===== src/rtl/param_updown_counter.sv =====
// Up/down counter with a programmable modulo limit, synchronous clear/load, wrap or saturate
// mode, a registered terminal-count pulse and a sticky overflow flag.
module param_updown_counter #(
   parameter int unsigned WIDTH     = 8,
   parameter int unsigned RESET_VAL = 0,
   parameter bit          SATURATE  = 1'b0
) (
   input  logic             clk,
   input  logic             rst,
   input  logic             clear,
   input  logic             load,
   input  logic [WIDTH-1:0] load_val,
   input  logic             enable,
   input  logic             up_dn,
   input  logic [WIDTH-1:0] max_val,
   input  logic             ovf_clr,
   output logic [WIDTH-1:0] count,
   output logic             tc,
   output logic             ovf
);

   localparam logic [WIDTH-1:0] ResetCount = WIDTH'(RESET_VAL);

   logic [WIDTH-1:0] count_q, count_d;
   logic             tc_q, tc_d;
   logic             ovf_q, ovf_d;
   logic             bound_evt;

   always_comb begin
      count_d   = count_q;
      bound_evt = 1'b0;
      if (clear) begin
         count_d = '0;
      end else if (load) begin
         count_d = load_val;
      end else if (enable) begin
         if (up_dn) begin
            if (count_q < max_val) begin
               count_d = count_q + 1'b1;
            end else begin
               bound_evt = 1'b1;
               count_d   = SATURATE ? max_val : '0;
            end
         end else begin
            // A count left above the limit by a load or a lowered max_val snaps to the limit.
            if (count_q > max_val) begin
               bound_evt = 1'b1;
               count_d   = max_val;
            end else if (count_q != '0) begin
               count_d = count_q - 1'b1;
            end else begin
               bound_evt = 1'b1;
               count_d   = SATURATE ? '0 : max_val;
            end
         end
      end
      tc_d  = bound_evt;
      // Set wins over a simultaneous clear request.
      ovf_d = bound_evt | (ovf_q & ~ovf_clr);
   end

   always_ff @(posedge clk or posedge rst) begin
      if (rst) begin
         count_q <= ResetCount;
         tc_q    <= 1'b0;
         ovf_q   <= 1'b0;
      end else begin
         count_q <= count_d;
         tc_q    <= tc_d;
         ovf_q   <= ovf_d;
      end
   end

   assign count = count_q;
   assign tc    = tc_q;
   assign ovf   = ovf_q;

endmodule


===== config.mk =====
export PLATFORM = ihp-sg13g2
export DESIGN_NAME = param_updown_counter
export DESIGN_NICKNAME = d
export VERILOG_FILES = /design/src/rtl/param_updown_counter.sv
export SDC_FILE = /design/constraint.sdc
export NUM_CORES = 1
export LEC_CHECK = 0
export BUFFER_PORTS_ARGS = -buffer_cell sg13g2_buf_2
export CAP_MARGIN = 20
export CORE_MARGIN = 22
export CORE_UTILIZATION = 40
export CTS_BUF_LIST = sg13g2_buf_4
export DETAILED_ROUTE_END_ITERATION = 8
export PLACE_DENSITY_LB_ADDON = 0.3
export SLEW_MARGIN = 20
export SYNTH_ARGS = -nofsm -noshare
export SYNTH_HDL_FRONTEND = slang
export SYNTH_SLANG_ARGS = --single-unit

===== constraint.sdc =====
create_clock -name clk -period 1.4 [get_ports clk]
set_input_delay 0.35 -clock clk [delete_from_list [all_inputs] [get_ports clk]]
set_output_delay 0.35 -clock clk [all_outputs]
set_load 0.01 [all_outputs]

==> results of run 1 <==
[power by group]
group	switching, mW	internal (mW)	total [mW]
Clock	0.0687	0.0788	0.148
Sequential	0.0143	0.425	0.440
Combinational	0.204	0.194	0.399
[logic make-up after synthesis]
group | Yosys count | synth area share
DFF | 10 | 0.237
AOI/OAI and AO/OA | 42 | 0.213
and+or+nand+nor | 66 | 0.311
muxes | 3 | 0.0264
xor gates and xnor gates | 15 | 0.105
buffers and inverters | 19 | 0.106
[worst max-delay path by stage]
stage | startpoint | end | slack [ns] | cells after the start
final | max_val[4] | count[6] | -0.03 | 9
after global routing | max_val[4] | count[6] | -0.09 | 9
after floorplan | max_val[7] | count[4] | -0.0002 | 7
after detailed placement | max_val[4] | count[4] | -0.26 | 8
after CTS | max_val[2] | count[4] | 0.0002 | 9
after global placement | max_val[4] | count[6] | -0.19 | 8
[synth_stat cells, types with 4 or more instances]
master and n:
o21ai_1 9, dfrbpq_1 10, nand4_1 4, or2_1 6, inv_1 8, nand2b_1 15, xnor2_1 12, a21oi_1 18
buf_1 4, nand2_1 10, a21o_1 6, buf_8 5, a221oi_1 5, nor2_1 9, nor2b_1 5
[tightest hold or removal path, cell delays in order (launching register included)]
cell and delay (ns):
dfrbpq_1 0.18, nand2b_1 0.04, nand2b_1 0.05
[registers in the layout, indices dropped and copies added, names as in the netlist]
name,cells
count,8
ovf,1
tc,1
[per-stage QoR]
step                hold WS, ns  setup slack, ns  instances
global route              0.327          -0.0931        225
detailed placement        0.293           -0.262        218
finish                    0.300          -0.0297        225
CTS                       0.304         0.000171        225
floorplan                 0.299        -0.000240        155
global placement          0.288           -0.193        218
[timing repair]
action                     CTS  global route
setup buffers                4             0
setup endpoints to repair    9            10
pin swaps                    5             6
gates resized for setup      8             3
[final cells by class]
| cell class | count | area [µm²] |
|---|---|---|
| Inverter | 8 | 43.5 |
| Sequential cell | 10 | 495 |
| Multi-Input combinational cell | 126 | 1370 |
| Timing Repair Buffer | 78 | 688 |
| Clock buffer | 3 | 43.5 |
| Fill cell | 318 | 2220 |
[per-layer routing]
metal   wire length, µm  vias to the layer above
Metal1                -                      688
Metal2             2840                      573
Metal3             2380                       22
Metal4              114                        0
Metal5                0                        -
[placed cells by master, fill, tap and decap left out, drive strengths merged, types with 2 or more instances in the layout]
master	synthesis	layout
or2	6	6
a21o	6	6
nand4	4	4
a22oi	3	3
nand3	2	2
nand2b	15	15
mux2	3	3
a21oi	19	19
nor2	9	9
a221oi	5	5
dfrbpq	10	10
nand2	10	10
xor2	3	3
buf	11	81
nor2b	5	5
nor3	4	4
or3	2	2
o21ai	9	9
nor4	4	4
inv	8	8
xnor2	12	12
==> impl_metrics.py, run 1 <==
metrics = {
    "finish": {
        "area_delta_synth_final_pct": 27.9,
        "fin_nets": 250,
        "n_antenna_cell": 0,
        "final_util": 0.543,
        "final_area_um2": 2640,
        "layout-drive-gt1-share": 0.244,
    },
    "status": {
        "status": "complete, but fails checks",
        "failed_checks": "setup timing",
    },
    "yosys": {
        "synth_area_leader_cell": "dfrbpq_1",
        "syn_nets": 178,
        "synth_top_area_frac": 0.237,
        "ys_types": 32,
        "avgSynthCellArea_um2": 13.3,
        "ys_ff_latch": 10,
        "yosysWarnings": 1,
        "syn_area_um2": 2060,
        "ys_seq_area_frac": 0.237,
        "syn_inst": 155,
        "synthTopCellsByArea": "dfrbpq_1 (24%), xnor2_1 (8.4%), a21oi_1 (7.9%)",
        "synth-main-ff-cell": "dfrbpq_1",
    },
    "global_routing": {
        "grt_max_degree": 9,
        "grt_pass1_wl_um": 8520,
        "use_metal3": 0.0844,
        "grt.total_usage": 0.0544,
        "use_metal4": 0,
        "grt-busiest-layer": "Metal2",
        "grtUsagemetal2": 0.140,
        "antenna_found_initial": 0,
        "grt_pass1_vias": 1397,
        "overflow": 0,
    },
    "die": {
        "ios": 33,
        "dieArea_um2": 13400,
        "start_util": 0.424,
        "dieWidth_um": 116,
        "taps": 0,
        "coreArea_um2": 4870,
        "rows": 18,
        "die_h_um": 116,
    },
    "setup_path": {
        "cpLargestDelayFamily": "simple AND/OR/NAND/NOR gates",
        "worstReg2RegStart": "count[4]",
        "crit_chain": "buf_16 > xnor2_1 > nand4_1 > buf_2 > nor4_2 > or3_2 > nand2_1 > a221oi_1 > nand2b_1",
        "cp_slowest_cell": "a221oi_1",
        "cp-end-kind": "flop",
        "cpPeakStageDelay_ns": 0.18,
        "path_max_fanout": 4,
        "worstPathRequired_ns": 1.45,
        "critPathArrivalTime_ns": 1.48,
        "worstRegToRegCells": 8,
        "critPathBufInv": 2,
        "path_class": "primary input to flop",
        "r2r-end": "count[6]",
        "ff2ff_setup_slack_ns": -0.01,
        "cp-start-kind": "primary input",
    },
    "detailed_routing": {
        "wl_per_cell_um": 23.7,
        "drtIter0Drc": 60,
        "vias": 1283,
        "vias_per_cell": 5.70,
        "ant_nets": 0,
        "firstDrtPassIters": 4,
        "drc": 0,
        "totalWireLength_um": 5330,
    },
    "sta": {
        "maxSlewHeadroom": 0.882,
        "period_minus_slack_ns": 1.43,
        "rsz0062_at_grt": "true",
        "skew_ns": 0.00500,
        "max_slew.worst_pin.slew_ns": 0.297,
        "fin_crit_sh": 1.02,
        "setup_tns_ns": -0.0622,
        "drv_fanout": 0,
        "drv_slew": 0,
        "fmaxAchievable_mhz": 699,
        "hold_violations": 0,
        "setup_ws_ns": -0.0297,
        "setup_viol": 4,
    },
    "worst_hold_path": {
        "holdPathStages": 2,
        "min_to": "ovf",
        "hold_class": "flop to flop",
        "worstHoldStart": "ovf",
    },
    "clocking": {
        "numCtsBuffers": 3,
        "clk_path_buf_depth": 2,
        "path_clk_slew_ns": 0.04,
        "clkSinkCount": 10,
        "clk_latency_ns": 0.17,
        "cts-root-buf": "buf_4",
        "htreeDepth": 1,
        "cts_tree": "done",
        "postCtsHoldBufs": 0,
    },
    "power_and_ir_drop": {
        "p_leak_nw": 147,
        "ir_worst_vdd_uv": 3720,
        "fin_total_pwr_mw": 0.986,
        "power.density_nw_per_um2": 373,
    },
    "placement": {
        "placed_area_um2": 2490,
        "dp_hpwl_um": 4350,
        "gp_congestion": 0.557,
        "io_buffers": 32,
    },
    "run": {
        "max_cap_violations": 0,
    },
}
Power figures use the tool's default switching activity.
==> run 2: changes to the inputs <==
--- a/config.mk
+++ b/config.mk
@@ -8,7 +8,7 @@
 export BUFFER_PORTS_ARGS = -buffer_cell sg13g2_buf_2
 export CAP_MARGIN = 20
 export CORE_MARGIN = 22
-export CORE_UTILIZATION = 40
+export CORE_UTILIZATION = 51
 export CTS_BUF_LIST = sg13g2_buf_4
 export DETAILED_ROUTE_END_ITERATION = 8
 export PLACE_DENSITY_LB_ADDON = 0.3
==> run 2 against run 1 <==
Net effect: the run still ends with setup timing unresolved; power up 2.1%; combinational power is 5.8% higher; global-route usage rose by 1.2 points; via count up 8.7%; critical path depth did not move; sequential cell count is the same; die area decreased by 14%; cell area rose by 3.9%; critical path type is now flop to flop.
==> impl_metrics.py, run 2 (synthesis gave the netlist of run 1 again) <==
metrics = {
    "global_routing": {
        "grt_pass1_vias": 1341,
        "overflow": 0,
        "grt.total_usage": 0.0664,
        "antenna_found_initial": 0,
        "grt_pass1_wl_um": 8390,
        "grt_max_degree": 9,
    },
    "sta": {
        "setup_ws_ns": -0.0408,
        "period_minus_slack_ns": 1.44,
        "setup_tns_ns": -0.152,
        "hold_violations": 0,
        "rsz0062_at_grt": "true",
        "drv_slew": 0,
        "setup_viol": 7,
        "drv_fanout": 0,
        "max_slew.worst_pin.slew_ns": 0.312,
        "maxSlewHeadroom": 0.876,
        "holdWs_ns": 0.306,
        "fmaxAchievable_mhz": 694,
        "skew_ns": 0.000147,
        "fin_crit_sh": 1.03,
    },
    "detailed_routing": {
        "totalWireLength_um": 5500,
        "vias_per_cell": 6.12,
        "firstDrtPassIters": 4,
        "drtIter0Drc": 160,
        "drc": 0,
        "wl_per_cell_um": 24.1,
        "vias": 1395,
        "ant_nets": 0,
    },
    "finish": {
        "fin_nets": 253,
        "stdcell_count": 228,
        "largest_reg_flops": 8,
        "layout-drive-gt1-share": 0.259,
        "final_cell_mix": "buf_1 (40), buf_2 (34), a21oi_1 (16), nand2b_1 (15), xnor2_1 (12)",
        "nFillCells": 186,
        "area_delta_synth_final_pct": 33.0,
        "final_common_cell": "buf_1",
        "n_antenna_cell": 0,
    },
    "die": {
        "start_util": 0.539,
        "rows": 16,
        "dieWidth_um": 108,
        "ios": 33,
        "taps": 0,
        "die_h_um": 108,
        "coreArea_um2": 3830,
        "dieArea_um2": 11600,
    },
    "clocking": {
        "clkSinkCount": 10,
        "cts_tree": "done",
        "cts-root-buf": "buf_4",
        "clk_path_buf_depth": 2,
        "path_clk_slew_ns": 0.04,
        "numCtsBuffers": 3,
        "htreeDepth": 1,
        "clk_latency_ns": 0.17,
    },
    "worst_hold_path": {
        "holdPathStages": 2,
        "hold_class": "flop to flop",
    },
    "run": {
        "max_cap_violations": 0,
    },
    "setup_path": {
        "critPathArrivalTime_ns": 1.50,
        "path_class": "flop to flop",
        "cp-start-kind": "flop",
        "worstRegToRegCells": 9,
        "path_max_fanout": 5,
        "worstPathRequired_ns": 1.46,
        "cp-end-kind": "flop",
    },
    "status": {
        "status": "complete, but fails checks",
        "failed_checks": "setup timing",
    },
    "power_and_ir_drop": {
        "power.density_nw_per_um2": 367,
        "ir_worst_vdd_uv": 3780,
        "p_leak_nw": 88.2,
    },
    "placement": {
        "dp.cells": 214,
        "io_buffers": 32,
        "place_ws_ns": -0.237,
        "dp_hpwl_um": 4250,
        "gp_congestion": 0.540,
    },
}
-- run 2: critical path: stages, from the launching register on --
cell and delay [ns]:
dfrbpq_2 0.22, xnor2_1 0.11, nand4_1 0.12, buf_2 0.12, nor4_2 0.17, or3_2 0.16, a21oi_2 0.12, buf_1 0.11
nor4_2 0.11, or3_1 0.10
-- run 2: report_power, final --
| group | internal [mW] | switching (mW) |
|---|---|---|
| clock | 0.0786 | 0.0630 |
| combinational | 0.210 | 0.211 |
| sequential | 0.426 | 0.0172 |
-- run 2: repair_timing --
| action | in CTS | in global routing |
|---|---|---|
| hold buffers | 0 | 0 |
| gates resized for setup | 6 | 12 |
| pin swaps | 7 | 16 |
| hold endpoints to repair | 0 | 0 |
| setup buffers | 6 | 5 |
| setup endpoints to repair | 9 | 10 |
-- run 2: final cells by class --
type                       instances  area [µm²]  area share
sequential                        10         495       0.180
multi-input combinational        126        1390       0.505
clock buffer                       3        43.5      0.0159
inverter                           8        43.5      0.0159
timing repair buffer              81         777       0.283
-- run 2: worst paths after layout --
path | from | slack, ns | end
worst max-delay path | count[3] | -0.04 | count[1]
worst min-delay path | ovf | 0.31 | ovf
worst max register to register | count[3] | -0.04 | count[1]
worst min register to register | ovf | 0.31 | ovf
max in group asynchronous | rst | 0.68 | count[1]
min in group asynchronous | rst | 0.42 | tc
-- run 2: stage by stage --
| step | area, µm² | power, mW | util |
|---|---|---|---|
| 5_1_grt | 2750 | 1.06 | 0.716 |
| 2_1_floorplan | 2060 | 0.710 | - |
| 3_5_place_dp | 2460 | 0.812 | 0.641 |
| 6_report | 2750 | 1.01 | 0.716 |
| 3_3_place_gp | 2460 | 0.797 | 0.641 |
| 4_1_cts | 2590 | 0.972 | 0.677 |
-- run 2: metal layers --
layer   wire length, µm  GRT usage
Metal2             3050      0.180
Metal4              396    0.00566
Metal5                0          0
Metal3             2050     0.0926
==> run 3: changes to the inputs <==
--- a/config.mk
+++ b/config.mk
@@ -5,6 +5,7 @@
 export SDC_FILE = /design/constraint.sdc
 export NUM_CORES = 1
 export LEC_CHECK = 0
+export ABC_AREA = 1
 export BUFFER_PORTS_ARGS = -buffer_cell sg13g2_buf_2
 export CAP_MARGIN = 20
 export CORE_MARGIN = 22
==> run 3 against run 2 <==
Net effect: the flow now finishes without violations; die area is 2.1% lower; via count is 1.4% lower; first-iteration DRC count is 40% lower; wire length is 14% lower; core utilization is 0.10 points lower; setup slack better by 0.10 ns; clock skew is 0.0024 ns higher; combinational power is 19% lower; critical path depth is 4 higher; sequential power is 0.9% higher.
==> impl_metrics.py, run 3 <==
metrics = {
    "placement": {
        "io_buffers": 32,
        "gp_congestion": 0.548,
        "dp_hpwl_um": 3850,
        "place_ws_ns": -0.111,
    },
    "die": {
        "rows": 16,
        "dieWidth_um": 107,
        "ios": 33,
        "taps": 0,
        "die_h_um": 107,
        "dieArea_um2": 11300,
        "coreArea_um2": 3770,
        "start_util": 0.528,
    },
    "clocking": {
        "clk_path_buf_depth": 2,
        "htreeDepth": 1,
        "cts-root-buf": "buf_4",
        "numCtsBuffers": 3,
        "clk_latency_ns": 0.17,
        "clkSinkCount": 10,
        "cts_tree": "done",
        "path_clk_slew_ns": 0.04,
    },
    "global_routing": {
        "grt.total_usage": 0.0585,
        "overflow": 0,
        "antenna_found_initial": 0,
        "grt_pass1_vias": 1288,
        "grt_max_degree": 9,
        "grt_pass1_wl_um": 7350,
    },
    "sta": {
        "skew_ns": 0.00256,
        "drv_slew": 0,
        "fin_crit_sh": 0.957,
        "setup_ws_ns": 0.0603,
        "max_slew.worst_pin.slew_ns": 0.242,
        "hold_violations": 0,
        "fmaxAchievable_mhz": 746,
        "holdWs_ns": 0.327,
        "period_minus_slack_ns": 1.34,
        "setup_viol": 0,
        "drv_fanout": 0,
        "maxSlewHeadroom": 0.904,
    },
    "power_and_ir_drop": {
        "power.density_nw_per_um2": 344,
        "p_leak_nw": 79.8,
        "fin_total_pwr_mw": 0.929,
        "ir_worst_vdd_uv": 5910,
    },
    "yosys": {
        "synth_area_leader_cell": "nand2_1",
        "avgSynthCellArea_um2": 10.2,
        "synth-main-ff-cell": "dfrbpq_1",
        "synthTopCellsByArea": "nand2_1 (28%), dfrbpq_1 (25%), inv_1 (8.5%)",
        "synth_most_common_cell": "nand2_1",
        "synth_top_area_frac": 0.277,
        "ys_types": 19,
        "synthTopCellsByCount": "nand2_1 (76), inv_1 (31), o21ai_1 (15)",
        "ys_seq_area_frac": 0.246,
        "yosysWarnings": 1,
        "syn_area_um2": 1990,
        "syn_inst": 195,
        "ys_ff_latch": 10,
        "syn_nets": 218,
    },
    "worst_hold_path": {
        "min_to": "ovf",
        "hold_class": "flop to flop",
        "worstHoldStart": "ovf",
        "holdPathStages": 2,
    },
    "detailed_routing": {
        "wl_per_cell_um": 17.4,
        "dr.max_layer_used": "Metal4",
        "drc": 0,
        "vias_per_cell": 5.07,
        "totalWireLength_um": 4720,
        "wl_metal4_um": 136,
        "drtIter0Drc": 96,
        "ant_nets": 0,
        "metal2_length_um": 2510,
        "firstDrtPassIters": 4,
        "vias": 1375,
        "wl_metal3_um": 2070,
    },
    "setup_path": {
        "path_max_fanout": 4,
        "ff2ff_setup_slack_ns": 0.10,
        "worstReg2RegStart": "count[5]",
        "path_class": "primary input to flop",
        "cp-end-kind": "flop",
        "cp-start-kind": "primary input",
        "worstRegToRegCells": 11,
        "critPathArrivalTime_ns": 1.38,
        "worstPathRequired_ns": 1.44,
        "r2r-end": "ovf",
    },
    "status": {
        "status": "completed",
    },
    "finish": {
        "final_common_cell": "nand2_1",
        "n_antenna_cell": 0,
        "fin_nets": 296,
        "largest_reg_flops": 8,
        "final_cell_mix": "nand2_1 (66), buf_1 (40), buf_2 (34), inv_1 (27), o21ai_1 (15)",
        "layout-drive-gt1-share": 0.269,
        "area_delta_synth_final_pct": 35.5,
    },
    "run": {
        "max_cap_violations": 0,
    },
}
==> run 3: cell types whose count changed after synthesis, moves of 6 or more <==
cell	before	now
nand2_1	10	76
inv_1	8	31
nand2b_1	15	1
nand3_1	2	11
a21oi_1	18	11
a21o_1	6	0
o21ai_1	9	15
or2_1	6	0
==> run 3: worst max-delay path by stage <==
stage,from,end,slack (ns),depth (start not counted)
6_report,max_val[7],ovf,0.06,13
5_1_grt,max_val[7],ovf,-0.05,13
4_1_cts,count[7],count[0],0.04,16
3_5_place_dp,max_val[7],count[0],-0.11,17
3_3_place_gp,max_val[7],count[0],-0.11,17
2_1_floorplan,max_val[6],count[7],0.08,16
==> run 3: layout make-up <==
cell class	count	area, µm²
clock buffer	3	43.5
fill	208	1070
inverter	32	183
multi-input combinational	152	1370
sequential	10	504
timing repair buffer	74	599
==> run 3: cell families (layout without fill, tap and decap cells) <==
kind of cell              after synthesis  count (layout)  share of synthesized area
xor gates and xnor gates               12              12                     0.0874
AOI/OAI and AO/OA                      26              26                      0.118
DFF                                    10              10                      0.246
buffers and inverters                  33             109                     0.0956
and+or+nand+nor                       114             114                      0.453
==> run 3: what timing repair did <==
item	4_1_cts	5_1_grt
resized for setup	0	30
hold buffers	0	0
setup buffers	0	12
endpoints found under the setup margin	0	10
==> run 3: stage by stage <==
| step | instances | TNS, ns | cell area, µm² | utilization |
|---|---|---|---|---|
| CTS | 259 | 0 | 2530 | 0.670 |
| global placement | 256 | -0.549 | 2490 | 0.659 |
| finish | 271 | 0 | 2700 | 0.715 |
| floorplan | 195 | 0 | 1990 | - |
| detailed placement | 256 | -0.821 | 2490 | 0.659 |
| global route | 271 | -0.0991 | 2700 | 0.715 |
==> run 3: layer usage <==
metal   vias up  track usage
Metal1      767            -
Metal3       31       0.0914
Metal4        0            0
Metal2      577        0.151
Metal5        -            0
==> run 3: worst max-delay path: stages <==
cell	delay [ns]
buf_2	0.06
inv_1	0.05
nor2_1	0.04
nor2_1	0.09
nand2_2	0.08
nor2_2	0.08
nand3_1	0.10
nand2_2	0.05
nand2_2	0.07
nand3_1	0.10
buf_1	0.10
nand4_1	0.13
o21ai_1	0.07
==> run 3: where the power goes <==
part / internal (mW) / switching [mW]
Clock: 0.0786 / 0.0633
Sequential: 0.422 / 0.0243
Combinational: 0.151 / 0.189
Total: 0.652 / 0.277
